## config.mk

```make
export PLATFORM = ihp-sg13g2
export DESIGN_NAME = avalon_arbiter
export DESIGN_NICKNAME = d
export VERILOG_FILES = /design/src/rtl/avalon_arbiter.sv
export SDC_FILE = /design/constraint.sdc
export NUM_CORES = 1
export LEC_CHECK = 0
export ABC_AREA = 1
export BUFFER_PORTS_ARGS = -buffer_cell sg13g2_buf_1
export CORE_ASPECT_RATIO = 1.2
export CORE_UTILIZATION = 40
export DETAILED_ROUTE_END_ITERATION = 12
export HOLD_SLACK_MARGIN = 0.15
export PLACE_DENSITY = 0.83
export SLEW_MARGIN = 0
export SYNTH_ARGS = -nofsm -noshare
export SYNTH_HDL_FRONTEND = slang
export SYNTH_SLANG_ARGS = --single-unit
```

## constraint.sdc

```tcl
create_clock -name Clk -period 1.45 [get_ports Clk]
set_clock_uncertainty 0.2 [all_clocks]
set_input_delay 0.29 -clock Clk [delete_from_list [all_inputs] [get_ports Clk]]
set_output_delay 0.29 -clock Clk [all_outputs]
set_load 0.005 [all_outputs]
```

## src/rtl/avalon_arbiter.sv

```systemverilog
// Avalon-MM N-master to 1-slave arbiter with round-robin / fixed / locked grant
// modes and a read-tag FIFO that routes returning read data to its issuer.
module avalon_arbiter #(
  parameter int N_PORTS   = 2,
  parameter int ADDR_W    = 25,
  parameter int DATA_W    = 16,
  parameter int TAG_DEPTH = 8,
  localparam int BE_W  = DATA_W / 8,
  localparam int IDX_W = $clog2(N_PORTS),
  localparam int CNT_W = $clog2(TAG_DEPTH) + 1
) (
  input  logic                        Clk,
  input  logic                        Reset_n,
  input  logic [1:0]                  Mode,
  input  logic [IDX_W-1:0]            Select,
  input  logic [N_PORTS-1:0]          M_ChipSelect,
  input  logic [N_PORTS-1:0]          M_Write,
  input  logic [N_PORTS-1:0]          M_Read,
  input  logic [N_PORTS*ADDR_W-1:0]   M_Address,
  input  logic [N_PORTS*BE_W-1:0]     M_ByteEnable,
  input  logic [N_PORTS*DATA_W-1:0]   M_WriteData,
  output logic [N_PORTS-1:0]          M_WaitRequest,
  output logic [N_PORTS-1:0]          M_ReadDataValid,
  output logic [N_PORTS*DATA_W-1:0]   M_ReadData,
  output logic                        S_ChipSelect,
  output logic                        S_Write,
  output logic                        S_Read,
  output logic [ADDR_W-1:0]           S_Address,
  output logic [BE_W-1:0]             S_ByteEnable,
  output logic [DATA_W-1:0]           S_WriteData,
  input  logic                        S_WaitRequest,
  input  logic                        S_ReadDataValid,
  input  logic [DATA_W-1:0]           S_ReadData,
  output logic [IDX_W-1:0]            Owner,
  output logic                        Owner_Valid,
  output logic [CNT_W-1:0]            Outstanding,
  output logic                        Error
);

  localparam int PTR_W = $clog2(TAG_DEPTH);
  localparam bit SEL_FULL = (N_PORTS == (1 << IDX_W));

  typedef enum logic {IDLE, OWNED} state_t;

  state_t             state, state_nx;
  logic [IDX_W-1:0]   owner, owner_nx, rr_ptr, rr_nx, win_idx;
  logic               win_found;
  logic [N_PORTS-1:0] req;
  logic               owned, own_req, own_rd, blocked, accept, push, pop;

  logic [IDX_W-1:0]   tag_mem [TAG_DEPTH];
  logic [PTR_W-1:0]   wr_ptr, rd_ptr;
  logic [CNT_W-1:0]   count;
  logic               fifo_full, fifo_empty, err_q;
  logic [IDX_W-1:0]   head;

  always_comb begin
    req        = M_ChipSelect & (M_Write | M_Read);
    owned      = (state == OWNED);
    own_req    = req[owner];
    own_rd     = M_Read[owner];
    fifo_full  = (count == CNT_W'(TAG_DEPTH));
    fifo_empty = (count == '0);
    head       = tag_mem[rd_ptr];
    blocked    = own_rd & fifo_full;
    accept     = owned & own_req & ~S_WaitRequest & ~blocked;
    push       = accept & own_rd;
    pop        = S_ReadDataValid & ~fifo_empty;
  end

  // Winner search; rr_ptr always holds the most recent grant, so the
  // round-robin scan starting at rr_ptr+1 skips the current owner.
  always_comb begin
    int unsigned idx;
    win_found = 1'b0;
    win_idx   = '0;
    idx       = 0;
    case (Mode)
      2'd1: begin
        for (int unsigned i = 0; i < N_PORTS; i++) begin
          if (!win_found && req[i]) begin
            win_found = 1'b1;
            win_idx   = IDX_W'(i);
          end
        end
      end
      2'd2: begin
        if ((SEL_FULL || (32'(Select) < 32'(N_PORTS))) && req[Select]) begin
          win_found = 1'b1;
          win_idx   = Select;
        end
      end
      default: begin
        for (int unsigned k = 1; k <= N_PORTS; k++) begin
          idx = (32'(rr_ptr) + k) % N_PORTS;
          if (!win_found && req[idx]) begin
            win_found = 1'b1;
            win_idx   = IDX_W'(idx);
          end
        end
      end
    endcase
  end

  always_comb begin
    state_nx = state;
    owner_nx = owner;
    rr_nx    = rr_ptr;
    if (!owned || accept || !own_req) begin
      if (win_found) begin
        state_nx = OWNED;
        owner_nx = win_idx;
        rr_nx    = win_idx;
      end else begin
        state_nx = IDLE;
      end
    end
  end

  always_ff @(posedge Clk or negedge Reset_n) begin
    if (!Reset_n) begin
      state  <= IDLE;
      owner  <= '0;
      rr_ptr <= IDX_W'(N_PORTS - 1);
    end else begin
      state  <= state_nx;
      owner  <= owner_nx;
      rr_ptr <= rr_nx;
    end
  end

  always_ff @(posedge Clk) begin
    if (push) tag_mem[wr_ptr] <= owner;
  end

  always_ff @(posedge Clk or negedge Reset_n) begin
    if (!Reset_n) begin
      wr_ptr <= '0;
      rd_ptr <= '0;
      count  <= '0;
      err_q  <= 1'b0;
    end else begin
      if (push) wr_ptr <= wr_ptr + 1'b1;
      if (pop)  rd_ptr <= rd_ptr + 1'b1;
      case ({push, pop})
        2'b10:   count <= count + 1'b1;
        2'b01:   count <= count - 1'b1;
        default: count <= count;
      endcase
      if (S_ReadDataValid && fifo_empty) err_q <= 1'b1;
    end
  end

  always_comb begin
    S_ChipSelect    = owned & M_ChipSelect[owner] & ~blocked;
    S_Write         = owned & M_Write[owner] & ~blocked;
    S_Read          = owned & M_Read[owner] & ~blocked;
    S_Address       = M_Address[owner*ADDR_W +: ADDR_W];
    S_ByteEnable    = M_ByteEnable[owner*BE_W +: BE_W];
    S_WriteData     = M_WriteData[owner*DATA_W +: DATA_W];
    M_WaitRequest   = '1;
    M_ReadDataValid = '0;
    M_ReadData      = '0;
    for (int unsigned i = 0; i < N_PORTS; i++) begin
      if (accept && owner == IDX_W'(i)) M_WaitRequest[i] = 1'b0;
      if (pop && head == IDX_W'(i)) begin
        M_ReadDataValid[i]                = 1'b1;
        M_ReadData[i*DATA_W +: DATA_W]    = S_ReadData;
      end
    end
  end

  assign Owner       = owner;
  assign Owner_Valid = owned;
  assign Outstanding = count;
  assign Error       = err_q;

endmodule
```

==> reports/metrics.yaml, run 1 <==
routed_wirelength_um: 14300
htreeDepth: 2
critical_path_class: "flop to primary output"
fmax_mhz: 616.0
r2r_start: "Owner$_DFFE_PN0P_"
placed_cell_area_um2: 5184
grt_pass1_vias: 2647
n_fill_cell: 362
num_rows: 26
diodes: 0
num_io_pins: 204
first_iter_violations: 175
required_ns: 0.96
cts-root-buf: "buf_4"
layout-drive-gt1-share: 0.2698
viasPerCell: 5.226
tightest_slew_ns: 0.1803
nets: 645
synthCells: 255
gp_congestion: 0.5274
post-route-cell-area_um2: 6261
antenna_left: 0
grt_setup_unrepaired: "yes"
synth_compound_area_frac: 0.05135
synth-xor-area-share: 0.03812
cts_buffers: 5
overflow: 0
hold_viol: 0
crit_fanout: 8
dieHeight_um: 136.4
min_period_over_period: 1.120
multi_input_area_um2: 2232
synth_comb_area_leader: "simple AND/OR/NAND/NOR gates"
crit_arrival_ns: 1.13
p_leak_nw: 181.1
start_kind: "flop"
max_slew_margin: 0.9281
hold_class: "flop to flop"
powerDensity_nw_per_um2: 605.2
final_common_cell: "buf_1"
syn_to_final_growth_pct: 82.69
violations: "negative setup slack"
grt_max_degree: 9
dp_hpwl_um: 11300
clock_path_buffers: 2
port_buffers: 203
avgSynthCellArea_um2: 13.44
ir_drop_v: 0.005467
synthesis.area_um2: 3427
core-area_um2: 8256
num_vias: 2770
grt_antenna_before_repair: 0
drv_fanout: 0
wire_per_inst_um: 26.98
status: "finished with violations"
drc: 0
hold_path_startpoint: "wr_ptr[2]$_DFFE_PN0P_"
crit_path_end_kind: "primary output"
clock_latency_ns: 0.19
crit_path_start: "rd_ptr[0]$_DFFE_PN0P_"
report.final.slew_viol_count: 0
synthSimpleGateAreaFrac: 0.2880
ys_types: 25
ys_seq_area_frac: 0.3145
first_pass_iters: 4
die_w_um: 119.5
grt_pass1_wl_um: 19760
cts_tree: "built"
grtUsageTotal: 0.1129
p_total_mw: 3.789
min_period_ns: 1.623
synth_mux_area_frac: 0.2276
fin_setup_tns_ns: -5.157
cts.sinks: 22
die-area_um2: 16300
finalSetupViolCount: 73
yosysWarnings: 1
max_cap_violations: 0
clkSlewWorstSetupHoldPaths_ns: 0.04
seqCellArea_um2: 1085
taps: 0
worst_slack_ns: -0.1734
final_cell_mix: "175 x buf_1, 63 x buf_2, 43 x mux2_1"
initial_core_util: 0.4152
synth-seq-cells: 22
[final cells by class]
type | instances | share of cell area
Sequential cell | 22 | 0.1733
Inverter | 34 | 0.03216
Multi-Input combinational cell | 189 | 0.3564
Timing Repair Buffer | 270 | 0.4155
Clock buffer | 5 | 0.01159
Clock inverter | 2 | 0.001739
Tie cell | 8 | 0.009273
[worst max-delay path: stages, from the launching register on]
cell      delay [ns]
dfrbpq_2        0.21
buf_2           0.08
nand2b_1        0.06
nand3_1         0.04
nand4_1         0.11
nand2_2         0.07
nand2_2         0.10
buf_8           0.11
nor2_1          0.06
buf_2           0.09
[metrics by stage]
| step | worst slack (ns) | instances | hold WS [ns] | utilization |
|---|---|---|---|---|
| 2_1_floorplan | 0.03843 | 262 | 0.06562 | - |
| 3_3_place_gp | -0.007543 | 493 | 0.07571 | 0.6279 |
| 3_5_place_dp | -0.04486 | 493 | 0.08270 | 0.6279 |
| 4_1_cts | -0.1379 | 524 | 0.1726 | 0.7119 |
| 5_1_grt | -0.2777 | 530 | 0.1995 | 0.7585 |
| 6_report | -0.1734 | 530 | 0.1725 | 0.7585 |
[path summary, 6_finish.rpt]
path                                              endpoint  slack, ns  cells past startpoint
worst max-delay path                         M_ReadData[5]      -0.17                      9
worst min-delay path                  tag_mem[5]$_DFFE_PP_       0.17                      2
worst max register to register        tag_mem[0]$_DFFE_PP_      -0.03                     11
worst min register to register        tag_mem[5]$_DFFE_PP_       0.17                      2
max in group asynchronous       Outstanding[1]$_DFFE_PN0P_       0.64                      2
min in group asynchronous            wr_ptr[1]$_DFFE_PN0P_       0.21                      1
[synthesized netlist by cell type, drive strengths merged]
cell	instances	share of area
nor2	47	0.10
mux2	43	0.23
inv	34	0.057
nand2	31	0.071
dfrbpq	22	0.31
nand3	15	0.040
o21ai	15	0.040
nand2b	11	0.029
buf	9	0.021
xnor2	9	0.038
nor3	4	0.011
a21oi	3	0.0079
nand4	3	0.0095
nand3b	2	0.0074
a21o	1	0.0037
and2	1	0.0026
and3	1	0.0037
nor2b	1	0.0037
nor4	1	0.0032
or2	1	0.0026
tiehi	1	0.0021
[power by group]
| part | internal, mW | switching (mW) |
|---|---|---|
| registers | 1.18 | 0.127 |
| clock network | 0.131 | 0.134 |
| logic | 1.28 | 0.938 |
| total | 2.59 | 1.20 |
[cell families after synthesis]
logic type,Yosys count
AND/OR/NAND/NOR,118
multiplexers,43
buffers and inverters,43
flip-flops,22
AO/OA/AOI/OAI,19
XOR/XNOR,9
other,1
[layer usage]
| metal | GRT usage | vias up | wire length (um) |
|---|---|---|---|
| Metal3 | 0.1447 | 114 | 5169 |
| Metal4 | 0.003276 | 0 | 924 |
| Metal5 | 0 | - | 0 |
| Metal2 | 0.3291 | 1267 | 8205 |
| Metal1 | - | 1389 | - |
[sequential cells by signal, summed over array words and instances, names as in the netlist]
signal	cells
Outstanding	4
wr_ptr	3
Error	1
Owner_Valid	1
tag_mem	8
Owner	1
rr_ptr	1
rd_ptr	3
[repair_timing]
item	in CTS	in global routing
endpoints found under the hold margin	15	0
setup buffers	14	8
hold buffers	16	0
pin swaps	4	9
setup endpoints to repair	73	91
gates resized for setup	80	63
No activity file was read; power rests on OpenSTA's default activity.
==> run 2, diff against run 1 <==
--- a/config.mk
+++ b/config.mk
@@ -5,10 +5,9 @@
 export SDC_FILE = /design/constraint.sdc
 export NUM_CORES = 1
 export LEC_CHECK = 0
-export ABC_AREA = 1
 export BUFFER_PORTS_ARGS = -buffer_cell sg13g2_buf_1
 export CORE_ASPECT_RATIO = 1.2
-export CORE_UTILIZATION = 40
+export CORE_UTILIZATION = 41
 export DETAILED_ROUTE_END_ITERATION = 12
 export HOLD_SLACK_MARGIN = 0.15
 export PLACE_DENSITY = 0.83
==> run 2 against run 1 <==
The flow still finishes with violations (negative setup slack); utilization is 2.7 points lower; routed wire length hardly changed; sequential share of layout area is 0.33 points higher; area after synthesis is 5.6% higher; critical path type unchanged; largest cell class unchanged; highest routed layer unchanged.
==> reports/metrics.yaml, run 2 <==
dr_wl_metal4_um: 665  # was 924 um
htreeDepth: 2  # unchanged
cts_tree: "built"  # unchanged
synthFlopType: "dfrbpq_1"  # unchanged
cts_buffers: 5  # unchanged
initial_core_util: 0.4309  # was 0.4152
critical_path_class: "flop to primary output"  # unchanged
core-area_um2: 8397  # was 8256 um^2
grt_max_degree: 9  # unchanged
antenna_left: 0  # unchanged
yosysMostFrequentCell: "mux2_1"  # unchanged
gp_congestion: 0.5418  # was 0.5274
finalSetupViolCount: 62  # was 73
clock_latency_ns: 0.19  # about the same
synthSimpleGateAreaFrac: 0.2553  # was 0.2880
port_buffers: 203  # unchanged
crit_arrival_ns: 1.18  # was 1.13 ns
largest_reg_flops: 8  # unchanged
clock_path_buffers: 2  # unchanged
num_vias: 2717  # was 2770
wl_metal3_um: 5473  # was 5169 um
taps: 0  # unchanged
die-area_um2: 16650  # was 16300 um^2
viasPerCell: 5.545  # was 5.226
first_pass_iters: 4  # unchanged
hold_viol: 0  # unchanged
synth-seq-cells: 22  # unchanged
synth_mux_area_frac: 0.3039  # was 0.2276
p_leak_nw: 192.9  # was 181.1 nW
yosysWarnings: 1  # unchanged
ir_drop_v: 0.004467  # was 0.005467 V
synthCells: 223  # was 255
first_iter_violations: 232  # was 175
synth_common_cells: "52 x mux2_1, 36 x and2_1, 22 x dfrbpq_1, 11 x nor2_1, 9 x nand2_1"  # was 43 x mux2_1, 42 x nor2_1, 32 x inv_1, 26 x nand2_1, 22 x dfrbpq_1
min_period_ns: 1.666  # was 1.623 ns
drv_fanout: 0  # unchanged
max_slew_margin: 0.9245  # was 0.9281
violations: "negative setup slack"  # unchanged
dp_hpwl_um: 11700  # was 11300 um
nets: 605  # was 645
metal2_length_um: 8154  # was 8205 um
largest-register: "tag_mem"  # unchanged
synthesis.area_um2: 3618  # was 3427 um^2
ys_seq_area_frac: 0.2979  # was 0.3145
required_ns: 0.96  # about the same
synth_top_area_frac: 0.2979  # was 0.3145
final_common_cell: "buf_1"  # unchanged
cpMaxStageDelayCell: "mux4_1"  # was dfrbpq_2
dp_cells: 458  # was 493
num_rows: 26  # unchanged
routed_wirelength_um: 14290  # was 14300 um
grtUsageTotal: 0.1076  # was 0.1129
final_cell_mix: "208 x buf_1, 52 x mux2_1, 35 x and2_1"  # was 175 x buf_1, 63 x buf_2, 43 x mux2_1
synth_top_area_cell: "dfrbpq_1"  # unchanged
hold_path_startpoint: "rd_ptr[1]$_DFFE_PN0P_"  # was wr_ptr[2]$_DFFE_PN0P_
hold_class: "flop to flop"  # unchanged
critPathMaxStageDelay_ns: 0.23  # was 0.21 ns
max_cap_violations: 0  # unchanged
dieHeight_um: 137.9  # was 136.4 um
fmax_mhz: 600.1  # was 616.0 MHz
crit_path_end_kind: "primary output"  # unchanged
grt_antenna_before_repair: 0  # unchanged
syn_to_final_growth_pct: 69.81  # was 82.69%
tightest_slew_ns: 0.1893  # was 0.1803 ns
place_ws_ns: -0.08376  # was -0.04486 ns
whs_ns: 0.1664  # was 0.1725 ns
die_w_um: 120.8  # was 119.5 um
synthTopCellsByArea: "dfrbpq_1 30%, mux2_1 26%, and2_1 9.0%, xnor2_1 2.8%, mux2_2 2.2%"  # was dfrbpq_1 31%, mux2_1 23%, nor2_1 8.9%, nand2_1 5.5%, inv_1 5.1%
status: "finished with violations"  # unchanged
clkSlewWorstSetupHoldPaths_ns: 0.05  # was 0.04 ns
grt_setup_unrepaired: "yes"  # unchanged
wire_per_inst_um: 29.17  # was 26.98 um
cts-root-buf: "buf_4"  # unchanged
path_cells: "mux4_1 -> mux2_1 -> nor2_2 -> buf_4 -> and2_1 -> buf_1"  # was buf_2 -> nand2b_1 -> nand3_1 -> nand4_1 -> nand2_2 -> nand2_2 -> buf_8 -> nor2_1 -> buf_2
synth_compound_area_frac: 0.05012  # was 0.05135
layout-drive-gt1-share: 0.1776  # was 0.2698
drc: 0  # unchanged
overflow: 0  # unchanged
diodes: 0  # unchanged
grt_pass1_wl_um: 19810  # was 19760 um
worst_slack_ns: -0.2164  # was -0.1734 ns
min_period_over_period: 1.149  # was 1.120
avgSynthCellArea_um2: 16.22  # was 13.44 um^2
synth_comb_area_leader: "multiplexers"  # was simple AND/OR/NAND/NOR gates
post-route-cell-area_um2: 6144  # was 6261 um^2
crit_path_start: "rd_ptr[0]$_DFFE_PN0P_"  # unchanged
cts.sinks: 22  # unchanged
ys_types: 34  # was 25
grt_pass1_vias: 2631  # was 2647
start_kind: "flop"  # unchanged
num_io_pins: 204  # unchanged
utilization: 0.7316  # was 0.7585
stdcell_count: 490  # was 530
crit_fanout: 8  # unchanged
r2r_start: "Owner$_DFFE_PN0P_"  # unchanged
synth-xor-area-share: 0.02809  # was 0.03812
powerDensity_nw_per_um2: 527.4  # was 605.2 nW/um^2
placed_cell_area_um2: 5323  # was 5184 um^2
report.final.slew_viol_count: 0  # unchanged
-- run 2: cell types whose count changed after synthesis, sizes merged, moves of 8 or more --
| cell | change |
|---|---|
| nand2 | -22 |
| nor4 | +8 |
| mux2 | +13 |
| nand3 | -13 |
| o21ai | -10 |
| and2 | +35 |
| nor2 | -35 |
| inv | -26 |
-- run 2: worst max-delay path: cells and delay by family (launching register included) --
kind	cells	cell delay, ns
flops	1	0.22
buf+inv	2	0.21
simple gates	2	0.18
mux	2	0.37
-- run 2: kinds of logic (layout without fill, tap and decap cells) --
group,count (synthesis),after routing
simple gates,96,96
mux,58,58
flops,22,22
buf+inv,22,282
compound gates,17,17
xor+xnor,7,7
other cells,1,8
-- run 2: stage by stage --
step / power [mW] / setup TNS (ns)
2_1_floorplan: 2.067 / 0
5_1_grt: 3.416 / -12.80
3_3_place_gp: 2.518 / -0.3747
3_5_place_dp: 2.573 / -0.9733
4_1_cts: 3.041 / -6.285
6_report: 3.240 / -6.924
-- run 2: path summary, 6_finish.rpt --
check	depth (start not counted)	slack (ns)	end
setup / recovery	6	-0.22	M_ReadData[11]
hold / removal	2	0.17	rd_ptr[2]$_DFFE_PN0P_
setup reg to reg	8	-0.05	tag_mem[4]$_DFFE_PP_
hold reg to reg	2	0.17	rd_ptr[2]$_DFFE_PN0P_
max in group asynchronous	2	0.63	Outstanding[1]$_DFFE_PN0P_
min in group asynchronous	1	0.20	Owner$_DFFE_PN0P_
-- run 2: report_power, final --
| group | total (mW) | internal, mW | switching, mW |
|---|---|---|---|
| Combinational | 1.73 | 1.03 | 0.702 |
| Sequential | 1.24 | 1.10 | 0.138 |
| Clock | 0.266 | 0.131 | 0.135 |
-- run 2: what timing repair did --
item                                    in CTS  in global routing
setup buffers                                7                  8
pin swaps                                   11                 12
endpoints found under the setup margin      81                 63
gates resized for setup                     27                 51
endpoints found under the hold margin       12                  0
hold buffers                                12                  0
-- run 2: per-layer routing --
layer   GRT usage  share of wire
Metal3     0.1430           0.38
Metal5          0              0
Metal2     0.2983           0.57
Metal4   0.004618          0.047
-- run 2: final cells by class --
type	count	area, um^2
timing repair buffer	267	2444
multi-input combinational	178	2429
fill	379	2253
sequential	22	1085
clock buffer	5	72.58
tie	8	58.06
inverter	8	43.55
clock inverter	2	10.89
==> run 3, diff against run 2 <==
--- a/config.mk
+++ b/config.mk
@@ -7,10 +7,10 @@
 export LEC_CHECK = 0
 export BUFFER_PORTS_ARGS = -buffer_cell sg13g2_buf_1
 export CORE_ASPECT_RATIO = 1.2
-export CORE_UTILIZATION = 41
+export CORE_UTILIZATION = 44
 export DETAILED_ROUTE_END_ITERATION = 12
 export HOLD_SLACK_MARGIN = 0.15
-export PLACE_DENSITY = 0.83
+export PLACE_DENSITY = 0.88
 export SLEW_MARGIN = 0
 export SYNTH_ARGS = -nofsm -noshare
 export SYNTH_HDL_FRONTEND = slang
==> constraint.sdc (replaced) <==
create_clock -name Clk -period 2.09 [get_ports Clk]
set_clock_uncertainty 0.2 [all_clocks]
set_input_delay 0.418 -clock Clk [delete_from_list [all_inputs] [get_ports Clk]]
set_output_delay 0.418 -clock Clk [all_outputs]
set_load 0.005 [all_outputs]
==> run 3 against run 2 <==
Routed wire length fell by 10%; critical path type unchanged; cell count fell by 5.5%; via count shrank 7.8%; flip-flop and latch count did not move; highest routed layer unchanged; largest cell class is now multi-input combinational cells; the flow now finishes without violations; first-iteration DRC count down 22%.
==> reports/metrics.yaml, run 3 (synthesized netlist as in run 2, its figures left out) <==
status: "finished clean"  # was finished with violations
layout-drive-gt1-share: 0.03888  # was 0.1776
gr-max-usage-layer: "Metal2"  # unchanged
nets: 578  # was 605
dp_hpwl_um: 11520  # was 11700 um
grt_pass1_vias: 2404  # was 2631
grt_use_metal4: 0.006709  # was 0.004618
crit_fanout: 7  # was 8
metal2_usage: 0.3086  # was 0.2983
p_int_mw: 1.396  # was 2.265 mW
fmax_mhz: 512.4
critical_path_class: "flop to primary output"  # unchanged
switchingPower_uw: 597.0  # was 974.7 uW
grt_max_degree: 9  # unchanged
num_io_pins: 204  # unchanged
grt_antenna_before_repair: 0  # unchanged
p_total_mw: 1.993  # was 3.240 mW
largest_reg_flops: 8  # unchanged
fin_setup_tns_ns: 0  # was -6.924 ns
required_ns: 1.47  # was 0.96 ns
report.final.slew_viol_count: 0  # unchanged
powerDensity_nw_per_um2: 367.5  # was 527.4 nW/um^2
clock_path_buffers: 2  # unchanged
final_cell_mix: "226 x buf_1, 52 x mux2_1, 36 x and2_1"  # was 208 x buf_1, 52 x mux2_1, 35 x and2_1
tightest_slew_ns: 0.2760  # was 0.1893 ns
clkSlewWorstSetupHoldPaths_ns: 0.04  # was 0.05 ns
ir_drop_v: 0.003020  # was 0.004467 V
final_common_cell: "buf_1"  # unchanged
power_frac_seq: 0.427  # was 0.383
gp_congestion: 0.5850  # was 0.5418
largest-register: "tag_mem"  # unchanged
port_buffers: 203  # unchanged
combPwrFrac: 0.483  # was 0.534
num_rows: 25  # was 26
cts.sinks: 22  # unchanged
grt_setup_unrepaired: "no"  # was yes
clock_latency_ns: 0.19  # about the same
min_period_over_period: 0.9338
overflow: 0  # unchanged
hold_viol: 0  # unchanged
core-area_um2: 7757  # was 8397 um^2
dieHeight_um: 134.3  # was 137.9 um
antenna_left: 0  # unchanged
cts_buffers: 5  # unchanged
die_w_um: 117.8  # was 120.8 um
die-area_um2: 15820  # was 16650 um^2
max_slew_margin: 0.8899  # was 0.9245
grtUsageTotal: 0.1091  # was 0.1076
cts-root-buf: "buf_4"  # unchanged
htreeDepth: 2  # unchanged
worst_slack_ns: 0.1385  # was -0.2164 ns
drv_fanout: 0  # unchanged
min_period_ns: 1.952
taps: 0  # unchanged
first_pass_iters: 4  # unchanged
swShare: 0.2996  # was 0.3008
grt_pass1_wl_um: 18580  # was 19810 um
start_kind: "flop"  # unchanged
diodes: 0  # unchanged
num_vias: 2506  # was 2717
crit_arrival_ns: 1.33  # was 1.18 ns
cts_setup_buffers: 0  # was 7
grt_use_metal3: 0.1448  # was 0.1430
hold_class: "flop to flop"  # unchanged
wl_metal3_um: 4868  # was 5473 um
finalSetupViolCount: 0  # was 62
viasPerCell: 5.413  # was 5.545
max_cap_violations: 0  # unchanged
wire_per_inst_um: 27.78  # was 29.17 um
syn_to_final_growth_pct: 49.90  # was 69.81%
metal2_length_um: 7380  # was 8154 um
first_iter_violations: 180  # was 232
drc: 0  # unchanged
cts_tree: "built"  # unchanged
crit_path_end_kind: "primary output"  # unchanged
p_leak_nw: 173.8  # was 192.9 nW
initial_core_util: 0.4664  # was 0.4309
place_ws_ns: 0.2720  # was -0.08376 ns
clkPwrFrac: 0.090  # was 0.082
dr_wl_metal4_um: 610  # was 665 um
whs_ns: 0.1565  # was 0.1664 ns
routed_wirelength_um: 12860  # was 14290 um
run 3: cell types whose count changed in the layout (fill, tap and decap cells not counted), sizes merged:
cell  previous run  this run
buf            260       233
run 3: final timing paths:
kind	startpoint	endpoint	slack [ns]	depth (start not counted)
setup / recovery	rd_ptr[0]$_DFFE_PN0P_	M_ReadData[8]	0.14	6
hold / removal	rd_ptr[0]$_DFFE_PN0P_	rd_ptr[0]$_DFFE_PN0P_	0.16	1
setup reg to reg	Outstanding[1]$_DFFE_PN0P_	tag_mem[6]$_DFFE_PP_	0.51	8
hold reg to reg	rd_ptr[0]$_DFFE_PN0P_	rd_ptr[0]$_DFFE_PN0P_	0.16	1
max in group asynchronous	Reset_n	wr_ptr[2]$_DFFE_PN0P_	1.18	2
min in group asynchronous	Reset_n	rd_ptr[2]$_DFFE_PN0P_	0.26	1
run 3: metrics by stage:
stage / instance area (um^2) / utilization / instances
detailed placement: 5142 / 0.6629 / 444
global route: 5423 / 0.6992 / 463
CTS: 5421 / 0.6989 / 463
global placement: 5142 / 0.6629 / 444
finish: 5423 / 0.6992 / 463
floorplan: 3669 / - / 230
run 3: routing by layer:
layer | up-vias | share of wire
Metal1 | 1277 | -
Metal2 | 1137 | 0.57
Metal3 | 92 | 0.38
Metal4 | 0 | 0.047
Metal5 | - | 0
run 3: area by class of cell:
| class | count | area [um^2] |
|---|---|---|
| Fill cell | 410 | 2333 |
| Multi-Input combinational cell | 178 | 2306 |
| Timing Repair Buffer | 240 | 1854 |
| Sequential cell | 22 | 1078 |
| Clock buffer | 5 | 72.58 |
| Tie cell | 8 | 58.06 |
| Inverter | 8 | 43.55 |
| Clock inverter | 2 | 10.89 |
run 3: repair_timing:
action,in CTS,in global routing
setup endpoints to repair,0,4
endpoints found under the hold margin,12,0
resized for setup,0,1
hold buffers,12,0
run 3: worst max-delay path, cell delays in order (launching register included):
cell and delay, ns:
dfrbpq_1 0.27, mux4_1 0.27, mux2_1 0.14, nor2_2 0.13, buf_1 0.14, and2_1 0.11
buf_1 0.08
run 3: power groups by stage:
stage	Clock [mW]	Combinational [mW]	Sequential, mW
CTS	0.182	0.959	0.846
detailed placement	0	0.867	0.861
finish	0.179	0.962	0.851
global route	0.197	1.05	0.867
global placement	0	0.843	0.855
floorplan	0	0.577	0.843
